===== config.mk =====
export PLATFORM = asap7
export DESIGN_NAME = mac_result_streamer_flat
export DESIGN_NICKNAME = d
export VERILOG_FILES = /design/src/rtl/mac_result_streamer_pkg.sv /design/src/rtl/mac_result_streamer_if.sv /design/src/rtl/mac_result_streamer_sat_clip.sv /design/src/rtl/mac_result_streamer.sv /design/src/flat_wrapper.sv
export SDC_FILE = /design/constraint.sdc
export NUM_CORES = 1
export LEC_CHECK = 0
export BUFFER_PORTS_ARGS = -buffer_cell BUFx3_ASAP7_75t_R
export CORE_MARGIN = 3
export CORE_UTILIZATION = 58
export CORNER = TC
export CTS_BUF_LIST = BUFx8_ASAP7_75t_R
export CTS_CLUSTER_DIAMETER = 10
export CTS_CLUSTER_SIZE = 16
export DETAILED_ROUTE_END_ITERATION = 16
export PLACE_DENSITY_LB_ADDON = 0.05
export RECOVER_POWER = 50
export SYNTH_ARGS = -nofsm -noshare
export SYNTH_HDL_FRONTEND = slang
export SYNTH_SLANG_ARGS = --single-unit

===== constraint.sdc =====
# times in ps, capacitances in fF
create_clock -name clk -period 340 [get_ports clk]
set_input_delay 68 -clock clk [delete_from_list [all_inputs] [get_ports clk]]
set_output_delay 68 -clock clk [all_outputs]
set_load 10 [all_outputs]

===== src/rtl/mac_result_streamer_pkg.sv =====
`default_nettype none
// ============================================================================
// Package : mac_pkg
// Purpose : Shared constants and types for the MAC result streamer slice:
//           default accumulator/saturation widths, frame header magic
//           nibbles and the frame FSM state encoding.
// Revision: 1.0 - initial release
// ============================================================================
package mac_pkg;

  localparam int ACC_W_DEFAULT = 24;
  localparam int SAT_W_DEFAULT = 16;

  // Upper nibble of the header byte tells the consumer whether the payload
  // is the raw accumulator or the saturated (narrower) result.
  localparam logic [3:0] HDR_RAW = 4'hA;
  localparam logic [3:0] HDR_SAT = 4'hB;

  typedef enum logic [1:0] {
    IDLE = 2'd0,
    HDR  = 2'd1,
    DATA = 2'd2,
    CSUM = 2'd3
  } state_e;

endpackage
`default_nettype wire


===== src/rtl/mac_result_streamer_if.sv =====
`default_nettype none
// ============================================================================
// Interface : mac_result_streamer_if
// Purpose   : Byte-stream valid/ready channel carrying result frames.
// Signals   : out_data  [7:0] frame byte (master -> slave)
//             out_valid       byte valid (master -> slave)
//             out_last        final byte of frame (master -> slave)
//             out_ready       byte accepted when valid & ready (slave -> master)
// Revision  : 1.0 - initial release
// ============================================================================
interface mac_result_streamer_if;

  logic [7:0] out_data;
  logic       out_valid;
  logic       out_last;
  logic       out_ready;

  modport master (
    output out_data,
    output out_valid,
    output out_last,
    input  out_ready
  );

  modport slave (
    input  out_data,
    input  out_valid,
    input  out_last,
    output out_ready
  );

endinterface
`default_nettype wire


===== src/rtl/mac_result_streamer_sat_clip.sv =====
`default_nettype none
// ============================================================================
// Module  : mac_sat_clip
// Purpose : Combinational signed saturation of an IN_W-bit value to OUT_W
//           bits. Values above the OUT_W signed maximum clip to the maximum,
//           values below the signed minimum clip to the minimum, anything
//           else is passed through truncated.
// Ports   : in_val  [IN_W-1:0]  signed input
//           out_val [OUT_W-1:0] signed saturated output
// Params  : IN_W >= OUT_W
// Revision: 1.0 - initial release
// ============================================================================
module mac_sat_clip #(
  parameter int IN_W  = 24,
  parameter int OUT_W = 16
) (
  input  logic [IN_W-1:0]  in_val,
  output logic [OUT_W-1:0] out_val
);

  localparam logic [OUT_W-1:0] MAX_V = {1'b0, {(OUT_W-1){1'b1}}};
  localparam logic [OUT_W-1:0] MIN_V = {1'b1, {(OUT_W-1){1'b0}}};

  // The value fits in OUT_W signed bits exactly when every bit from the
  // OUT_W sign position upward is a copy of the input sign bit.
  logic [IN_W-OUT_W:0] top_bits;
  logic                fits;

  assign top_bits = in_val[IN_W-1:OUT_W-1];
  assign fits     = (&top_bits) | ~(|top_bits);

  always_comb begin
    out_val = in_val[OUT_W-1:0];
    if (!fits) begin
      out_val = in_val[IN_W-1] ? MIN_V : MAX_V;
    end
  end

endmodule
`default_nettype wire


===== src/rtl/mac_result_streamer.sv =====
`default_nettype none
// ============================================================================
// Module  : mac_result_streamer
// Purpose : Readout stage for the signed MAC. On cap_req the accumulator is
//           snapshotted and streamed as a byte frame:
//             header {magic, seq}, data bytes LSB first, XOR checksum.
//           The accumulator may keep running while the snapshot drains.
// Ports   : clk        clock, rising edge
//           rst_n      synchronous active-low reset
//           acc_in     [ACC_W-1:0] signed accumulator value
//           cap_req    snapshot request / frame start
//           clr_ovr    clear sticky overrun flag
//           out_if     byte stream (master): out_data/out_valid/out_last,
//                      out_ready
//           busy       frame in progress
//           overrun    sticky: cap_req seen while a frame was in progress
//           seq        [3:0] sequence number of next/current frame
// Config  : MAC_RESULT_SAT_EN - when defined, the snapshot is acc_in
//           saturated to SAT_W signed bits, the frame carries SAT_W/8 data
//           bytes and the header magic is HDR_SAT. Otherwise the full ACC_W
//           snapshot is sent with HDR_RAW and no clipping logic exists.
// Revision: 1.0 - initial release
// ============================================================================
module mac_result_streamer
  import mac_pkg::*;
#(
  parameter int ACC_W = ACC_W_DEFAULT,
  parameter int SAT_W = SAT_W_DEFAULT
) (
  input  logic                  clk,
  input  logic                  rst_n,
  input  logic [ACC_W-1:0]      acc_in,
  input  logic                  cap_req,
  input  logic                  clr_ovr,
  mac_result_streamer_if.master out_if,
  output logic                  busy,
  output logic                  overrun,
  output logic [3:0]            seq
);

`ifdef MAC_RESULT_SAT_EN
  localparam bit SAT_EN = 1'b1;
`else
  localparam bit SAT_EN = 1'b0;
`endif

  localparam int         SNAP_W    = SAT_EN ? SAT_W : ACC_W;
  localparam int         NB        = SNAP_W / 8;
  localparam int         IDX_W     = (NB > 1) ? $clog2(NB) : 1;
  localparam logic [3:0] HDR_MAGIC = SAT_EN ? HDR_SAT : HDR_RAW;
  localparam logic [IDX_W-1:0] LAST_IDX = IDX_W'(NB - 1);

  // --------------------------------------------------------------------------
  // Snapshot source: raw accumulator or its saturated form
  // --------------------------------------------------------------------------
  logic [SNAP_W-1:0] snap_src;

`ifdef MAC_RESULT_SAT_EN
  mac_sat_clip #(
    .IN_W  (ACC_W),
    .OUT_W (SNAP_W)
  ) u_sat_clip (
    .in_val  (acc_in),
    .out_val (snap_src)
  );
`else
  assign snap_src = acc_in;
`endif

  // --------------------------------------------------------------------------
  // State
  // --------------------------------------------------------------------------
  state_e             state_q, state_d;
  logic [SNAP_W-1:0]  snap_q,  snap_d;
  logic [IDX_W-1:0]   idx_q,   idx_d;
  logic [7:0]         csum_q,  csum_d;
  logic [3:0]         seq_q,   seq_d;
  logic               ovr_q,   ovr_d;

  logic               valid_int;
  logic               hs;
  logic               capture;
  logic               ovr_set;
  logic [7:0]         hdr_byte;
  logic [7:0]         data_byte;
  logic [7:0]         out_byte;

  assign valid_int = (state_q != IDLE);
  assign hs        = valid_int & out_if.out_ready;
  assign hdr_byte  = {HDR_MAGIC, seq_q};

  // A request is taken when idle, or on the checksum handshake so that a
  // new frame follows the previous one without an idle cycle.
  assign capture = cap_req & ((state_q == IDLE) | ((state_q == CSUM) & hs));
  assign ovr_set = cap_req & (state_q != IDLE) & ~((state_q == CSUM) & hs);

  // Current data byte selected by the byte index.
  always_comb begin
    data_byte = 8'h00;
    for (int k = 0; k < NB; k++) begin
      if (idx_q == IDX_W'(k)) begin
        data_byte = snap_q[8*k +: 8];
      end
    end
  end

  always_comb begin
    out_byte = 8'h00;
    case (state_q)
      HDR:     out_byte = hdr_byte;
      DATA:    out_byte = data_byte;
      CSUM:    out_byte = csum_q;
      default: out_byte = 8'h00;
    endcase
  end

  // --------------------------------------------------------------------------
  // FSM: state register
  // --------------------------------------------------------------------------
  always_ff @(posedge clk) begin
    if (!rst_n) begin
      state_q <= IDLE;
    end else begin
      state_q <= state_d;
    end
  end

  // --------------------------------------------------------------------------
  // FSM: next-state logic
  // --------------------------------------------------------------------------
  always_comb begin
    state_d = state_q;
    case (state_q)
      IDLE: if (cap_req) state_d = HDR;
      HDR:  if (hs) state_d = DATA;
      DATA: if (hs && (idx_q == LAST_IDX)) state_d = CSUM;
      CSUM: if (hs) state_d = cap_req ? HDR : IDLE;
      default: state_d = IDLE;
    endcase
  end

  // --------------------------------------------------------------------------
  // FSM: outputs
  // --------------------------------------------------------------------------
  always_comb begin
    out_if.out_valid = valid_int;
    out_if.out_data  = out_byte;
    out_if.out_last  = (state_q == CSUM);
    busy             = valid_int;
    overrun          = ovr_q;
    seq              = seq_q;
  end

  // --------------------------------------------------------------------------
  // Datapath next values
  // --------------------------------------------------------------------------
  always_comb begin
    snap_d = snap_q;
    idx_d  = idx_q;
    csum_d = csum_q;
    seq_d  = seq_q;
    ovr_d  = ovr_q;

    if (capture) begin
      snap_d = snap_src;
    end

    // Checksum is seeded with the header and folds in each data byte as it
    // is accepted, so it is complete by the time CSUM is presented.
    if (hs && (state_q == HDR)) begin
      idx_d  = '0;
      csum_d = hdr_byte;
    end else if (hs && (state_q == DATA)) begin
      idx_d  = (idx_q == LAST_IDX) ? '0 : idx_q + IDX_W'(1);
      csum_d = csum_q ^ data_byte;
    end

    if (hs && (state_q == CSUM)) begin
      seq_d = seq_q + 4'd1;
    end

    // Setting has priority over clearing.
    if (ovr_set) begin
      ovr_d = 1'b1;
    end else if (clr_ovr) begin
      ovr_d = 1'b0;
    end
  end

  always_ff @(posedge clk) begin
    if (!rst_n) begin
      snap_q <= '0;
      idx_q  <= '0;
      csum_q <= 8'h00;
      seq_q  <= 4'd0;
      ovr_q  <= 1'b0;
    end else begin
      snap_q <= snap_d;
      idx_q  <= idx_d;
      csum_q <= csum_d;
      seq_q  <= seq_d;
      ovr_q  <= ovr_d;
    end
  end

endmodule
`default_nettype wire

===== src/flat_wrapper.sv =====
// flat-port wrapper written by rule: the top's interface ports become plain ports
module mac_result_streamer_flat import mac_pkg::*;
#(
  parameter int ACC_W = ACC_W_DEFAULT,
  parameter int SAT_W = SAT_W_DEFAULT
)
  (clk, rst_n, acc_in, cap_req, clr_ovr, busy, overrun, seq, out_if_out_data, out_if_out_valid, out_if_out_last, out_if_out_ready);
  mac_result_streamer_if out_if_i ();
  input  logic clk;
  input  logic rst_n;
  input  logic [ACC_W-1:0] acc_in;
  input  logic cap_req;
  input  logic clr_ovr;
  output logic busy;
  output logic overrun;
  output logic [3:0] seq;
  output wire logic [$bits(out_if_i.out_data)-1:0] out_if_out_data;
  output wire logic [$bits(out_if_i.out_valid)-1:0] out_if_out_valid;
  output wire logic [$bits(out_if_i.out_last)-1:0] out_if_out_last;
  input wire logic [$bits(out_if_i.out_ready)-1:0] out_if_out_ready;
  assign out_if_out_data = out_if_i.out_data;
  assign out_if_out_valid = out_if_i.out_valid;
  assign out_if_out_last = out_if_i.out_last;
  assign out_if_i.out_ready = out_if_out_ready;
  mac_result_streamer #(.ACC_W(ACC_W), .SAT_W(SAT_W)) u_core (.clk(clk), .rst_n(rst_n), .acc_in(acc_in), .cap_req(cap_req), .clr_ovr(clr_ovr), .out_if(out_if_i), .busy(busy), .overrun(overrun), .seq(seq));
endmodule

==> reports/qor.yml, run 1 <==
first_pass_iters: 3
hold_viol: 0
die-width_um: 13.4
grt_max_degree: 42
area_growth_pct: 16.0
design_area_sq_um: 37.2
drtIter0Drc: 87
clock.fmax_mhz: 2890
utilization: 0.717
final-setup-viol-count: 6
comb_power_share: 0.226
hold-path-cell-count: 2
ant_nets: 0
vias: 2267
ioPinCount: 45
synth_warnings: 1
clockBufferDepth: 2
dp_cells: 331
drc: 0
clk_pin_slew_ps: 16
worstSetupPathType: "reg -> out"
worstSkewPairLatency_ps: 47
vdd_drop_max_uv: 2560
p_switching_mw: 0.0964
required_ps: 272
dp_hpwl_um: 512
die_height_um: 13.4
via_per_inst: 6.69
timing.final.ws_setup_ps: -6.04
reg2reg_depth: 6
core.rowCount: 26
postSynth.asyncResetShare: 0
hold_buffers: 0
ys_types: 29
ctsHtreeMaxLevel: 2
end_kind: "output pin"
finalCriticalPeriod_ps: 346
cts.sinks: 41
skew_ps: 2.02
numPortBuffers: 44
overflow: 0
worstPathArrival_ps: 278
rsz0062_at_grt: "true"
drive_above_1_share: 0.415
finalMaxSlewViolations: 0
worstMarginPinSlew_ps: 107
cp-start-kind: "flip-flop"
nNetsFinal: 316
p_seq_frac: 0.472
syn_avg_cell_area_sq_um: 0.130
clock-root-buffer: "BUFx8"
fin_crit_sh: 1.02
max_cap_violations: 0
p_total_mw: 0.352
sw_frac_of_total: 0.274
postRouteWirelength_um: 665
path_max_fanout: 17
diodes: 0
syn_nets: 276
final_cell_mix: "40 x DFFHQNx1, 39 x OA211x2, 38 x BUFx3"
cts_tree: "built"
initial_core_util: 0.618
synth_cells: 247
dpl_cell_area_sq_um: 35.9
power_density_mw_per_mm2: 9450
synth_ff_type: "DFFHQNx1"
grt_pass1_wl_um: 1030
seq_area_frac_synth: 0.373
leakage_nw: 35.8
place.gp.congestion: 0.530
wl_per_cell_um: 1.96
violations: "setup timing"
die_area_sq_um: 181
pwr-share-clk: 0.302
tns_ps: -32.5
ys_ff_latch: 41
numCtsBuffers: 5
p_int_mw: 0.255
netlist_area_sq_um: 32.1
globalRouteTotalUtil: 0.0444
hold_class: "in -> reg"
layout.cells.non_filler: 339
relSlewSlack: 0.667
outcome: "finished with violations"
core_area_sq_um: 51.9
final_common_cell: "DFFHQNx1"
grt_pass1_vias: 2112
==> cells in the mapped netlist, types with 3 or more instances <==
cell type / number / area, sq um
OR3x1: 14 / 1.22
AO21x1: 7 / 0.612
AND2x2: 4 / 0.350
BUFx3: 3 / 0.262
OAI21x1: 4 / 0.467
INVx1: 27 / 1.18
BUFx12f: 3 / 0.787
OA211x2: 39 / 4.55
NAND2x1: 34 / 2.97
BUFx2: 9 / 0.656
XNOR2x2: 4 / 0.642
AND3x1: 16 / 1.40
BUFx6f: 3 / 0.437
OA21x2: 10 / 1.02
AO32x1: 5 / 0.583
DFFHQNx1: 41 / 12.0
AOI21x1: 8 / 0.933
==> state kept, by name, indices dropped and copies added (netlist names) <==
register / cells
u_core.csum_q: 8
u_core.seq: 4
u_core.snap_q: 24
u_core.idx_q: 2
u_core.state_q: 2
u_core.overrun: 1
==> per-layer routing <==
metal,up-vias,wire length [um],global-route usage
M6,0,0,0
M2,1211,252,0.0904
M7,-,0,0
M4,24,89,0.0334
M1,932,-,-
M5,0,23,0.0127
M3,100,301,0.0812
==> power by group through the flow <==
stage | combinational (mW) | clock (mW) | sequential [mW]
global placement | 0.0786 | 0 | 0.170
detailed placement | 0.0790 | 0 | 0.170
CTS | 0.0805 | 0.107 | 0.166
finish | 0.0796 | 0.106 | 0.166
global route | 0.0832 | 0.111 | 0.167
floorplan | 0.0703 | 0 | 0.169
==> worst max-delay path, cell delays in order, from the launching register on <==
cell      delay [ps]
DFFHQNx1          58
BUFx6f            30
NAND2x1           11
OA211x2           39
OR3x1             30
AO32x1            33
BUFx6f            24
==> logic make-up after synthesis <==
kind of cell              Yosys count  synth area share
xor gates and xnor gates            6            0.0309
and+or+nand+nor                    75             0.214
AOI/OAI and AO/OA                  77             0.271
DFF                                41             0.373
buffers and inverters              48             0.111
==> per-stage QoR <==
step | setup slack, ps | hold slack [ps]
2_1_floorplan | 42.1 | 67.3
3_3_place_gp | 29.4 | 69.0
3_5_place_dp | 28.6 | 70.4
4_1_cts | -5.57 | 49.9
5_1_grt | -13.4 | 48.8
6_report | -6.04 | 50.4
==> final timing paths <==
path | from | endpoint | slack, ps
worst min register to register | u_core.seq[2]$_SDFFE_PN0P_ | u_core.seq[2]$_SDFFE_PN0P_ | 71
worst max-delay path | u_core.idx_q[0]$_SDFFE_PP0P_ | out_if_out_data[2] | -6
worst min-delay path | acc_in[19] | u_core.snap_q[19]$_SDFFE_PN0P_ | 50
worst max register to register | u_core.state_q[0]$_SDFFE_PN0P_ | u_core.snap_q[4]$_SDFFE_PN0P_ | 18
==> repair_timing <==
item / CTS / global route
endpoints found under the setup margin: 7 / 6
gates resized for setup: 14 / 1
gates cloned: 0 / 0
setup buffers: 1 / 0
==> layout make-up <==
type,count,area (sq um)
clock buffer,6,1.05
inverter,29,1.30
fill,319,14.7
multi-input combinational,158,16.4
tap,52,1.52
clock inverter,1,0.0437
timing repair buffer,52,4.97
sequential,41,12.0
(Power assumes the default switching activity.)
==> run 2: changes to the inputs <==
--- a/constraint.sdc
+++ b/constraint.sdc
@@ -4,2 +4,2 @@
 set_output_delay 68 -clock clk [all_outputs]
-set_load 10 [all_outputs]
+set_load 1 [all_outputs]
==> run 2 against run 1 <==
  * The run now ends clean
  * Flip-flop and latch count unchanged
  * Clock power increased by 7%
  * Via count shrank 0.75%
  * Combinational power down 14%
  * Sequential power is essentially flat
  * Hold slack got worse by 1.7 ps
  * Cell count unchanged
  * Non-clock buffer count is 1 lower
  * Critical endpoint is now out_if_out_data[4]
  * Largest power group unchanged
==> reports/qor.yml, run 2 (synthesis gave the netlist of run 1 again) <==
overflow: 0  # unchanged
cp-start-kind: "flip-flop"
grt_pass1_wl_um: 1060  # +2.8%
rsz0062_at_grt: "true"
postRouteWirelength_um: 677  # +1.8%
crit_chain: "BUFx3 -> NAND2x1 -> OA211x2 -> OR3x1 -> OA211x2 -> BUFx3"
fin_hold_ws_ps: 48.6  # -1.72 ps
numPortBuffers: 44  # unchanged
die-width_um: 13.4  # unchanged
clock.fmax_mhz: 2960  # +2.3%
cts.sinks: 41  # unchanged
dpl_cell_area_sq_um: 35.8  # -0.41%
die_height_um: 13.4  # unchanged
regMostFlops: "u_core.snap_q"
clockBufferDepth: 2  # unchanged
cts_tree: "built"
hold_viol: 0  # unchanged
grt_max_degree: 49  # +17%
min-delay-start: "acc_in[18]"
place.gp.congestion: 0.524  # -0.98%
end_kind: "output pin"
worstSetupPathType: "reg -> out"
ioPinCount: 45  # unchanged
tns_ps: 0  # +32.5 ps
layout.cells.non_filler: 339  # unchanged
ctsHtreeMaxLevel: 2  # unchanged
p_seq_frac: 0.477  # +0.005
regToRegSetupSlack_ps: 42  # +24 ps
relSlewSlack: 0.681  # +0.0149
outcome: "complete, no violations"
r2r-start: "u_core.state_q[0]$_SDFFE_PN0P_"
reg2reg_depth: 6  # unchanged
pwr-share-clk: 0.326  # +0.024
crit_slowest_cell: "DFFHQNx1"
nNetsFinal: 315  # -0.32%
finalCriticalPeriod_ps: 338  # -7.90 ps
required_ps: 272  # about the same
drive_above_1_share: 0.425  # +0.0105
vias: 2250  # -0.75%
initial_core_util: 0.618  # unchanged
hold_class: "in -> reg"
p_switching_mw: 0.0913  # -5.3%
path_max_fanout: 9  # -8
design_area_sq_um: 37.0  # -0.70%
globalRouteTotalUtil: 0.0454  # +0.000980
leakage_nw: 34.7  # -3.1%
fin_crit_sh: 0.995  # -0.0232
sw_frac_of_total: 0.263  # -0.0108
numCtsBuffers: 5  # unchanged
multi_input_area_sq_um: 16.5  # +0.80%
ant_nets: 0  # unchanged
comb_power_share: 0.197  # -0.029
grt_pass1_vias: 2194  # +3.9%
power_density_mw_per_mm2: 9390  # -0.65%
core.rowCount: 26  # unchanged
die_area_sq_um: 181  # unchanged
cp_slowest_stage_delay_ps: 58  # about the same
clk_pin_slew_ps: 17  # +2 ps
final_cell_mix: "41 x BUFx3, 41 x DFFHQNx1, 39 x OA211x2"
hold-path-cell-count: 2  # unchanged
final-setup-viol-count: 0  # -6
worstMarginPinSlew_ps: 102  # -4.76 ps
first_pass_iters: 4  # +1
drc: 0  # unchanged
max_cap_violations: 0  # unchanged
skew_ps: 2.50  # +0.473 ps
finalMaxSlewViolations: 0  # unchanged
p_int_mw: 0.256  # +0.12%
drtIter0Drc: 93  # +6.9%
core_area_sq_um: 51.9  # unchanged
seq_area_sq_um: 12.0  # -0.12%
hold_path_end: "u_core.snap_q[18]$_SDFFE_PN0P_"
worstSkewPairLatency_ps: 48  # about the same
critPathBufInv: 2  # unchanged
dp_cells: 330  # -0.30%
wl_per_cell_um: 2.00  # +1.8%
clock-root-buffer: "BUFx8"
worstPathArrival_ps: 270  # -8 ps
vdd_drop_max_uv: 2910  # +14%
area_growth_pct: 15.2
diodes: 0  # unchanged
p_total_mw: 0.347  # -1.4%
dp_hpwl_um: 508  # -0.84%
rr_endpoint: "u_core.snap_q[15]$_SDFFE_PN0P_"
fill_cells: 310  # -2.8%
via_per_inst: 6.64  # -0.75%
crit_family: "compound AO/OA/AOI/OAI gates"
largest_register_ffs: 24  # unchanged
[run 2: cell count changes in the layout (fill, tap and decap cells not counted), sizes merged]
cell,delta
BUF,-1
INV,+1
[run 2: timing repair]
action / in CTS / in global routing
hold buffers: 0 / 0
endpoints found under the hold margin: 0 / 0
gates cloned: 0 / 0
gates resized for setup: 2 / 2
endpoints found under the setup margin: 4 / 6
setup buffers: 0 / 1
[run 2: how the worst max path moves through the flow]
stage,start,end,slack [ps],cells past startpoint
5_1_grt,u_core.idx_q[0]$_SDFFE_PP0P_,out_if_out_data[4],-7,6
3_3_place_gp,u_core.idx_q[0]$_SDFFE_PP0P_,out_if_out_data[3],53,6
2_1_floorplan,u_core.state_q[0]$_SDFFE_PN0P_,out_if_out_data[6],66,5
4_1_cts,u_core.idx_q[0]$_SDFFE_PP0P_,out_if_out_data[2],0.3,6
3_5_place_dp,u_core.idx_q[0]$_SDFFE_PP0P_,out_if_out_data[0],51,6
6_report,u_core.idx_q[0]$_SDFFE_PP0P_,out_if_out_data[4],2,6
[run 2: power by group through the flow]
stage	registers [mW]	clock network, mW	logic, mW
floorplan	0.169	0	0.0605
global placement	0.170	0	0.0681
detailed placement	0.170	0	0.0686
CTS	0.166	0.114	0.0689
global route	0.166	0.118	0.0721
finish	0.166	0.113	0.0684
[run 2: worst reg2reg max path, stage delays in order, from the launching register on]
cell and delay [ps]:
DFFHQNx1 81, NOR2x2 30, NAND2x1 38, AO21x2 33, BUFx6f 31, NAND2x1 41, OA211x2 39
[run 2: through the flow]
step                       util  setup WS [ps]
after floorplan               -           66.0
after global placement    0.689           52.8
after detailed placement  0.689           51.0
after CTS                 0.713          0.301
after global routing      0.712          -6.92
final                     0.712           1.86
[run 2: routing by layer]
| metal | GRT usage | vias to the layer above | routed length [um] | share of wire |
|---|---|---|---|---|
| M1 | - | 931 | - | - |
| M2 | 0.0948 | 1195 | 260 | 0.38 |
| M3 | 0.0825 | 100 | 302 | 0.45 |
| M4 | 0.0310 | 24 | 86 | 0.13 |
| M5 | 0.0140 | 0 | 28 | 0.041 |
| M6 | 0 | 0 | 0 | 0 |
| M7 | 0 | - | 0 | 0 |
[run 2: cell type report]
class | instances | share of cell area
Sequential cell | 41 | 0.323
Tap cell | 52 | 0.0410
Clock inverter | 2 | 0.00434
Clock buffer | 6 | 0.0284
Inverter | 29 | 0.0355
Timing Repair Buffer | 51 | 0.121
Multi-Input combinational cell | 158 | 0.447
